--- src/rtl/game_tick_scheduler.sv ---
// game_tick_scheduler
//   Master timing and sequencing controller for the game core.
//   - 1-in-4 pixel clock enable derived from the master clock.
//   - Programmable-rate game tick: period = (CLK_HZ/TICK_HZ) >> speed.
//   - On each tick, runs NUM_PHASES update phases strictly in order over a
//     req/ack handshake, with one dead cycle between phases so update logic
//     never overlaps. A phase holding req for ACK_TIMEOUT cycles without ack
//     is skipped and flagged.
//   Optional feature (macro SCHED_STEP_EN): pause freezes the tick divider,
//   and a step pulse while paused and idle fires exactly one tick. Without
//   the macro, pause and step are accepted but ignored.
//
// Ports:
//   clk          in   master clock
//   rst          in   synchronous active-high reset
//   speed[1:0]   in   tick rate select (period = BASE_DIV >> speed)
//   pause        in   level, freezes divider (SCHED_STEP_EN only)
//   step         in   1-cycle pulse, one tick while paused (SCHED_STEP_EN only)
//   phase_ack    in   per-phase completion (pulse or level)
//   pix_en       out  1-in-4 pixel enable, registered
//   phase_req    out  one-hot request to the active phase, else 0
//   frame_busy   out  high while any phase is in progress
//   frame_done   out  1-cycle pulse after the last phase
//   tick_count   out  completed frames, wraps at 16 bits
//   tick_overrun out  sticky: tick arrived while a frame was running
//   timeout_err  out  sticky: some phase timed out
module game_tick_scheduler #(
  parameter int unsigned CLK_HZ      = 100000000,
  parameter int unsigned TICK_HZ     = 10,
  parameter int unsigned NUM_PHASES  = 4,
  parameter int unsigned ACK_TIMEOUT = 1024
) (
  input  logic                  clk,
  input  logic                  rst,
  input  logic [1:0]            speed,
  input  logic                  pause,
  input  logic                  step,
  input  logic [NUM_PHASES-1:0] phase_ack,
  output logic                  pix_en,
  output logic [NUM_PHASES-1:0] phase_req,
  output logic                  frame_busy,
  output logic                  frame_done,
  output logic [15:0]           tick_count,
  output logic                  tick_overrun,
  output logic                  timeout_err
);

  localparam int unsigned BASE_DIV = CLK_HZ / TICK_HZ;
  localparam int unsigned DW = $clog2(BASE_DIV);
  localparam int unsigned PW = (NUM_PHASES > 1) ? $clog2(NUM_PHASES) : 1;
  localparam int unsigned TW = (ACK_TIMEOUT > 1) ? $clog2(ACK_TIMEOUT) : 1;

  // S_GAP is the single dead cycle between consecutive phases.
  typedef enum logic [1:0] {
    S_IDLE,
    S_REQ,
    S_GAP,
    S_DONE
  } state_t;

  state_t          r_state;
  state_t          w_next_state;

  logic [1:0]      r_pix_cnt;
  logic            r_pix_en;
  logic [DW-1:0]   r_div_cnt;
  logic [PW-1:0]   r_phase;
  logic [TW-1:0]   r_to_cnt;
  logic [15:0]     r_tick_count;
  logic            r_overrun;
  logic            r_timeout;

  logic [DW-1:0]   w_period_m1;
  logic            w_div_tick;
  logic            w_div_hold;
  logic            w_tick;
  logic            w_ack;
  logic            w_to;
  logic            w_advance;
  logic            w_last;

  // ---------------------------------------------------------------
  // Pixel enable
  // ---------------------------------------------------------------
  always_ff @(posedge clk) begin
    if (rst) begin
      r_pix_cnt <= '0;
      r_pix_en  <= 1'b0;
    end else begin
      r_pix_cnt <= r_pix_cnt + 2'd1;
      r_pix_en  <= (r_pix_cnt == 2'd3);
    end
  end

  assign pix_en = r_pix_en;

  // ---------------------------------------------------------------
  // Tick divider
  // ---------------------------------------------------------------
  assign w_period_m1 = DW'((BASE_DIV >> speed) - 32'd1);
  // >= rather than == so a speed-up that leaves the count beyond the new
  // terminal value ticks immediately instead of running to wrap-around.
  assign w_div_tick  = (r_div_cnt >= w_period_m1);

`ifdef SCHED_STEP_EN
  assign w_div_hold = pause;
  assign w_tick     = pause ? (step && (r_state == S_IDLE)) : w_div_tick;
`else
  logic w_unused_ok;
  assign w_unused_ok = &{1'b0, pause, step};
  assign w_div_hold  = 1'b0;
  assign w_tick      = w_div_tick;
`endif

  always_ff @(posedge clk) begin
    if (rst) begin
      r_div_cnt <= '0;
    end else if (!w_div_hold) begin
      if (w_div_tick) r_div_cnt <= '0;
      else            r_div_cnt <= r_div_cnt + DW'(1);
    end
  end

  // ---------------------------------------------------------------
  // Phase sequencer
  // ---------------------------------------------------------------
  assign w_ack     = phase_ack[r_phase];
  assign w_to      = (r_to_cnt == TW'(ACK_TIMEOUT - 1));
  assign w_advance = (r_state == S_REQ) && (w_ack || w_to);
  assign w_last    = (r_phase == PW'(NUM_PHASES - 1));

  always_ff @(posedge clk) begin
    if (rst) r_state <= S_IDLE;
    else     r_state <= w_next_state;
  end

  always_comb begin
    w_next_state = r_state;
    unique case (r_state)
      S_IDLE: if (w_tick) w_next_state = S_REQ;
      S_REQ:  if (w_advance) w_next_state = w_last ? S_DONE : S_GAP;
      S_GAP:  w_next_state = S_REQ;
      S_DONE: w_next_state = S_IDLE;
      default: w_next_state = S_IDLE;
    endcase
  end

  always_comb begin
    phase_req  = '0;
    frame_busy = 1'b0;
    frame_done = 1'b0;
    unique case (r_state)
      S_REQ: begin
        phase_req  = NUM_PHASES'(1) << r_phase;
        frame_busy = 1'b1;
      end
      S_GAP:  frame_busy = 1'b1;
      S_DONE: frame_done = 1'b1;
      default: ;
    endcase
  end

  // Datapath: phase index, per-phase timeout counter, frame counter, flags.
  always_ff @(posedge clk) begin
    if (rst) begin
      r_phase      <= '0;
      r_to_cnt     <= '0;
      r_tick_count <= '0;
      r_overrun    <= 1'b0;
      r_timeout    <= 1'b0;
    end else begin
      if ((r_state == S_IDLE) && w_tick)
        r_phase <= '0;
      else if (w_advance && !w_last)
        r_phase <= r_phase + PW'(1);

      if ((r_state == S_REQ) && !w_advance) r_to_cnt <= r_to_cnt + TW'(1);
      else                                  r_to_cnt <= '0;

      // Count moves on entering DONE so it is current while frame_done is high.
      if (w_advance && w_last) r_tick_count <= r_tick_count + 16'd1;

      // Ack wins over a simultaneous timeout.
      if ((r_state == S_REQ) && !w_ack && w_to) r_timeout <= 1'b1;

      if (w_tick && (r_state != S_IDLE)) r_overrun <= 1'b1;
    end
  end

  assign tick_count   = r_tick_count;
  assign tick_overrun = r_overrun;
  assign timeout_err  = r_timeout;

endmodule

--- config.mk ---
export PLATFORM = asap7
export DESIGN_NAME = game_tick_scheduler
export DESIGN_NICKNAME = d
export VERILOG_FILES = /design/src/rtl/game_tick_scheduler.sv
export SDC_FILE = /design/constraint.sdc
export NUM_CORES = 1
export LEC_CHECK = 0
export ABC_AREA = 1
export BUFFER_PORTS_ARGS = -buffer_cell BUFx2_ASAP7_75t_R
export CAP_MARGIN = 20
export CORE_ASPECT_RATIO = 1.5
export CORE_UTILIZATION = 61
export CORNER = BC
export DETAILED_ROUTE_END_ITERATION = 10
export PLACE_DENSITY = 0.82
export SLEW_MARGIN = 20
export SYNTH_ARGS = -nofsm -noshare
export SYNTH_HDL_FRONTEND = slang
export SYNTH_SLANG_ARGS = --single-unit
--- constraint.sdc ---
# times in ps, capacitances in fF
create_clock -name clk -period 306 [get_ports clk]
set_input_delay 0 -clock clk [delete_from_list [all_inputs] [get_ports clk]]
set_output_delay 0 -clock clk [all_outputs]
set_load 1 [all_outputs]
==> results.md, run 1 <==
* Number of levels in the clock H-tree at 3
* Area growth from synthesis to final layout at 10.34%
* Number of instances in the placed design at 612
* Die footprint at between 100 and 150 sq um
* Total length of routed wires at roughly 940 um
* Clock Latency Late Sink at 46 ps
* First-pass iteration count of the detailed router at 3
* Number of fill cells in the layout at 531
* Syn Nets at ~500
* Total area of multi-input combinational cells at 38.93 sq um
* Syn Std Cell Area at 61.62 sq um
* Slew at the pin closest to its max-slew limit at just over 100 ps
* Floorplan row count at 45
* I/O pins at 35
* Biggest fanout along the worst timing path at 11
* Highest achievable clock rate at 3803 MHz
* Core outline area at between 90 and 100 sq um
* Part of the cycle the worst path needs at 0.8594
* Sum of net half-perimeters after detailed placement at roughly 750 um
* Number of clock buffers inserted by TritonCTS at 9
* Final period demand of the worst path at 263.0 ps
* Final hold violation count at 0
* Vias after detailed routing at 3794
* Grt M4 use at 0.03160
* Gate family responsible for the most delay along the worst path: simple AND/OR/NAND/NOR gates
* Maximum number of pins on one net before global-route repair at 15
* Clk buf depth at 2
* Weighted congestion at the end of routability-driven global placement at ~0.55
* CTS Root Buffer Type: BUFx4_ASAP7_75t_R
* Library cell contributing the largest single delay on the critical path: DFFHQNx1_ASAP7_75t_R
* Routed wire per std cell at 1.479 um
* Antenna diodes at 0
* M3 routing resource usage after global routing at 0.1936
* Status: completed
* FFs w/ async S/R, synth at 0
* Critical path buffers and inverters at 2
* Final setup violation count at 0
* Timing startpoint of the critical path: r_to_cnt[0]
* Number of remaining DRC errors at 0
* Sequential-to-total area share from yosys stat at 0.2792
* CTS sink cnt at between 50 and 60
* Power density normalized to cell area at approximately 10000 nW/um^2
* Number of max-capacitance violations reported at 0
* Most common cell after layout, fill and taps aside: INVx1_ASAP7_75t_R
* Antenna Nets Post-Route at 0
* TritonCTS clock tree: built
* Cell types occupying the most area after synthesis: DFFHQNx1_ASAP7_75t_R 28%, NAND2x1_ASAP7_75t_R 9.4%, NOR2x1_ASAP7_75t_R 9.4%
* Primary FF master, synth: DFFHQNx1_ASAP7_75t_R
* Overflow after GRT at 0
* Via density per instance at between 5 and 6
* Leakage at 0.04268 uW
* Layer with the highest usage after global routing: M3
* Pins over their slew limit at 0
* Setup repair after global routing missed its margin: false
* Cell accounting for the most synthesized area: DFFHQNx1_ASAP7_75t_R
* Total area of sequential cells at approximately 17 sq um
* M2 layer usage reported by global route at 0.1567
* Post-CTS repair timing setup buffer count at 0
* Most frequent cells in the layout: 76 x INVx1_ASAP7_75t_R, 66 x NOR2x1_ASAP7_75t_R, 66 x NAND2x1_ASAP7_75t_R, 59 x DFFHQNx1_ASAP7_75t_R, 38 x BUFx2_ASAP7_75t_R
* Clock transition at the registers of the reported paths at roughly 16 ps
* Number of global-route vias before repair at 3836
* Number of resized instances in the post-cts repair step at 0
* Max-slew headroom at the worst pin at 0.6757
* Share of post-route cells with drive strength above 1 at 0.2813
* Cells along the critical path: NOR2x1 -> BUFx3 -> NAND3x1 -> NOR3x1 -> NAND3x1 -> OAI21x1 -> NAND2x1 -> BUFx3 -> NAND2x1 -> AOI21x1
* First-pass GRT wire length at 1606 um
* Critical path arrival at 296 ps
* Register bit total from synthesis at 59
* Final instance count without filler cells at 634
* Overall fraction of global-route tracks in use at 0.08507
* Number of input and output port buffers inserted at 32
* Die height at 14.31 um
* Worst hold slack after final layout at 7.735 ps
* Fraction of the core area covered by cells at the end of the flow at 0.6862
* Startpoint of the lowest-slack register-to-register path: r_to_cnt[0]
* Kind of launch point of the worst setup path: register
* Gate count of the mapped netlist at 501
* Starting utilization of the core area at 0.6219
* Detailed router's first-iteration violation count at 32
* Summed negative setup slack over all endpoints at 0 ps
* Horizontal die dimension at 10.21 um
* Kind of end point of the critical path: register
* Final layout net count at 549
* Unique cell type count in the Yosys netlist at 31
* Layout Skew at 2.989 ps
* Top-area cell type share of the netlist area at 0.2792
* Required time reported for the critical path endpoint at around 340 ps
* Peak VDD IR at between 4000 and 5000 uV
* Kind of critical path: reg -> reg
* Biggest cell delay along the critical path at 43 ps
* Ys Warns at 1
* Mean cell area of the mapped netlist at 0.1230 sq um
* Source of the worst hold timing path: phase_ack[1]
* Class of the most critical hold timing path: in -> reg
-- final cells by class --
| type | count | area share |
|---|---|---|
| Multi-Input combinational cell | 348 | 0.5726 |
| Inverter | 78 | 0.05168 |
| Tap cell | 90 | 0.03860 |
| Clock inverter | 3 | 0.003646 |
| Timing Repair Buffer | 43 | 0.04890 |
| Sequential cell | 59 | 0.2531 |
| Clock buffer | 13 | 0.03152 |
-- tightest hold or removal path, stage by stage --
cell,delay (ps)
BUFx2_ASAP7_75t_R,10
AO22x1_ASAP7_75t_R,14
NOR2x1_ASAP7_75t_R,9
AND3x1_ASAP7_75t_R,18
AND3x1_ASAP7_75t_R,13
-- cell usage after synthesis, drive strengths merged, types with 10 or more instances --
library cell / count
INV: 78
XOR2: 37
AO21: 14
AND3: 19
DFFHQN: 59
AND2: 12
NAND2: 72
NOR2: 89
BUF: 16
NAND3: 10
OAI21: 31
AOI21: 37
-- metal layers --
metal	routed length, um	part of all wire
M3	539	0.57
M7	0	0
M2	324	0.35
M6	0	0
M4	51	0.054
M5	23	0.025
-- worst paths after layout --
| kind | endpoint | slack (ps) | depth (start not counted) |
|---|---|---|---|
| max | tick_count[5] | 43 | 10 |
| min | r_to_cnt[7] | 8 | 5 |
| max reg2reg | tick_count[5] | 43 | 10 |
| min reg2reg | tick_overrun | 37 | 1 |
-- kinds of logic (layout without fill, tap and decap cells) --
kind of cell               count (synthesis)  count (layout)  share of synthesized area
xor gates and xnor gates                  43              43                     0.1122
buffers and inverters                     94             137                    0.08897
adders and majority gates                  1               1                   0.002130
DFF                                       59              59                     0.2792
AOI/OAI and AO/OA                         92              92                     0.1668
and+or+nand+nor                          212             212                     0.3507
-- through the flow --
stage,power (uW),area [sq um],worst slack (ps)
global route,684.0,67.99,30.60
floorplan,364.0,61.62,70.51
finish,670.8,67.99,43.02
global placement,366.0,65.16,45.77
detailed placement,366.6,65.16,44.28
CTS,672.8,67.99,44.03
-- repair_timing --
action,CTS,global route
setup endpoints to repair,0,0
hold buffers,6,0
endpoints found under the hold margin,18,0
-- state kept, by name (all words and copies together), names as in the netlist --
name	flops
r_div_cnt	24
tick_count	16
r_to_cnt	10
r_phase	2
r_pix_cnt	2
r_state	2
pix_en	1
tick_overrun	1
timeout_err	1
-- power by group --
group | switching (uW) | internal, uW | total [uW]
registers | 2.02 | 292 | 294
logic | 40.3 | 22.8 | 63.2
clock network | 121 | 192 | 313
total | 163 | 507 | 671
Note: power is estimated with default switching activity, not from simulation.
==> inputs of run 2 (changes only) <==
--- a/config.mk
+++ b/config.mk
@@ -8,7 +8,7 @@
 export ABC_AREA = 1
 export BUFFER_PORTS_ARGS = -buffer_cell BUFx2_ASAP7_75t_R
 export CAP_MARGIN = 20
-export CORE_ASPECT_RATIO = 1.5
+export CORE_ASPECT_RATIO = 0.75
 export CORE_UTILIZATION = 61
 export CORNER = BC
 export DETAILED_ROUTE_END_ITERATION = 10
==> run 2 against run 1 <==
Against the previous run:
- clock skew is 0.24 ps lower
- global-route usage is 0.33 points higher
- critical path type unchanged
- largest power group unchanged
- worst hold slack worse by 0.56 ps
- clock power is 6.7% higher
- non-clock buffer count is 1 higher
- die area is 0.28% lower
- critical endpoint is now tick_count[8]
- combinational power is 0.6% higher
- sequential cell count stayed put
==> results.md, run 2 (synthesized netlist as in run 1, its figures left out) <==
* Antenna Nets Post-Route at 0
* Least setup slack across all paths after layout at 36.59 ps
* Max-slew headroom at the worst pin at 0.7241
* Number of resized instances in the post-cts repair step at 0
* Area growth from synthesis to final layout at 9.323%
* First-pass iteration count of the detailed router at 3
* Vias after detailed routing at 3882
* Biggest fanout along the worst timing path at 12
* Worst Reg-to-Reg Cells at 11
* Highest achievable clock rate at 3712 MHz
* Detailed router's first-iteration violation count at between 50 and 60
* Setup repair after global routing missed its margin: false
* Weighted congestion at the end of routability-driven global placement at about 0.52
* Number of levels in the clock H-tree at 3
* Critical path buffers and inverters at 4
* Required time reported for the critical path endpoint at 340 ps
* Horizontal die dimension at 13.61 um
* Number of max-capacitance violations reported at 0
* Starting utilization of the core area at 0.6370
* Gate family responsible for the most delay along the worst path: simple AND/OR/NAND/NOR gates
* CTS Root Buffer Type: BUFx4_ASAP7_75t_R
* Via density per instance at 6.395
* Kind of launch point of the worst setup path: register
* Die height at 10.70 um
* Biggest cell delay along the critical path at 49 ps
* Part of the cycle the worst path needs at 0.8804
* Overall fraction of global-route tracks in use at 0.08841
* Clock Latency Late Sink at 46 ps
* CTS sink cnt at 59
* Final layout net count at 550
* Die footprint at 145.6 sq um
* Overflow after GRT at 0
* Register containing the most flip-flops in the final layout: r_div_cnt
* Leakage at 0.04282 uW
* Final period demand of the worst path at 269.4 ps
* Most frequent cells in the layout: 76 x INVx1_ASAP7_75t_R, 66 x NOR2x1_ASAP7_75t_R, 66 x NAND2x1_ASAP7_75t_R, 59 x DFFHQNx1_ASAP7_75t_R, 40 x BUFx2_ASAP7_75t_R
* I/O pins at 35
* Number of global-route vias before repair at approximately 3800
* Number of input and output port buffers inserted at 32
* Library cell contributing the largest single delay on the critical path: DFFHQNx1_ASAP7_75t_R
* Post-placement setup slack at 47.93 ps
* Maximum number of pins on one net before global-route repair at 16
* First-pass GRT wire length at roughly 1600 um
* Routed wire per std cell at 1.600 um
* Summed negative setup slack over all endpoints at 0 ps
* Instance count along the most critical hold path at 5
* Slew at the pin closest to its max-slew limit at slightly below 90 ps
* Status: completed
* Kind of end point of the critical path: register
* DP Area at 64.28 sq um
* Overall power consumption at 692.4 uW
* Pins over their slew limit at 0
* Total length of routed wires at slightly below 1000 um
* Layout Skew at ~2.7 ps
* Cell depth of the worst setup path at 11
* Class of the most critical hold timing path: in -> reg
* Critical path arrival at between 300 and 400 ps
* Final setup violation count at 0
* Final hold violation count at 0
* Floorplan row count at 31
* Number of clock buffers inserted by TritonCTS at 9
* Core outline area at 96.72 sq um
* Share of post-route cells with drive strength above 1 at 0.2826
* Clock transition at the registers of the reported paths at 15 ps
* Most common cell after layout, fill and taps aside: INVx1_ASAP7_75t_R
* Sum of net half-perimeters after detailed placement at 746.6 um
* Cells along the critical path: INVx1 -> NOR2x1 -> AO22x1 -> BUFx2 -> NOR2x1 -> BUFx2 -> OAI21x1 -> NAND2x1 -> BUFx3 -> NAND2x1 -> AOI21x1
* Max reg flops at 24
* Kind of critical path: reg -> reg
* Antenna diodes at 0
* Total non-filler cell area in the finished layout at 67.36 sq um
* Peak VDD IR at 4036 uV
* Number of remaining DRC errors at 0
* TritonCTS clock tree: built
* Power density normalized to cell area at 10280 nW/um^2
* Worst hold slack after final layout at just over 7 ps
* Clk buf depth at 2
## run 2: cell count changes in the layout (fill, tap and decap cells not counted)
cell / before / now
BUFx12_ASAP7_75t_R: 1 / 2
BUFx6f_ASAP7_75t_R: 2 / 1
BUFx4f_ASAP7_75t_R: 1 / 2
BUFx3_ASAP7_75t_R: 3 / 4
INVx5_ASAP7_75t_R: 2 / 1
BUFx2_ASAP7_75t_R: 38 / 40
INVx3_ASAP7_75t_R: 2 / 0
## run 2: repair_timing
action	4_1_cts	5_1_grt
hold endpoints to repair	18	0
setup buffers	0	0
hold buffers	7	0
## run 2: layer usage
layer / global-route usage / vias to the layer above / routed length (um)
M7: 0 / - / 0
M4: 0.02873 / 36 / 82
M6: 0 / 0 / 0
M5: 0.02375 / 0 / 27
M3: 0.1674 / 164 / 458
M1: - / 1629 / -
M2: 0.2115 / 2053 / 403
## run 2: per-stage QoR
stage	instances	util
after global placement	584	0.6646
after detailed placement	584	0.6646
after CTS	607	0.6964
final	607	0.6964
after floorplan	501	-
after global routing	607	0.6964
## run 2: area by class of cell
class / instances / area, sq um
inverter: 78 / 3.514
multi-input combinational: 348 / 38.93
fill: 499 / 29.36
sequential: 59 / 17.20
clock buffer: 16 / 2.566
timing repair buffer: 44 / 3.339
tap: 62 / 1.808
## run 2: worst paths after layout
path | start | slack [ps] | end
worst max register to register | r_phase[1] | 37 | tick_count[8]
worst max-delay path | r_phase[1] | 37 | tick_count[8]
worst min register to register | tick_overrun | 38 | tick_overrun
worst min-delay path | phase_ack[2] | 7 | r_to_cnt[7]
## run 2: worst min-delay path, delay by kind of cell
kind	cells	cell delay, ps
compound gates	1	13
buf+inv	1	10
simple gates	3	41
## run 2: power breakdown
part | switching, uW | leakage [uW] | total [uW] | internal, uW
clock | 114 | 0.00227 | 334 | 220
sequential | 1.98 | 0.00971 | 295 | 293
combinational | 40.9 | 0.0308 | 63.6 | 22.7
total | 157 | 0.0428 | 692 | 535
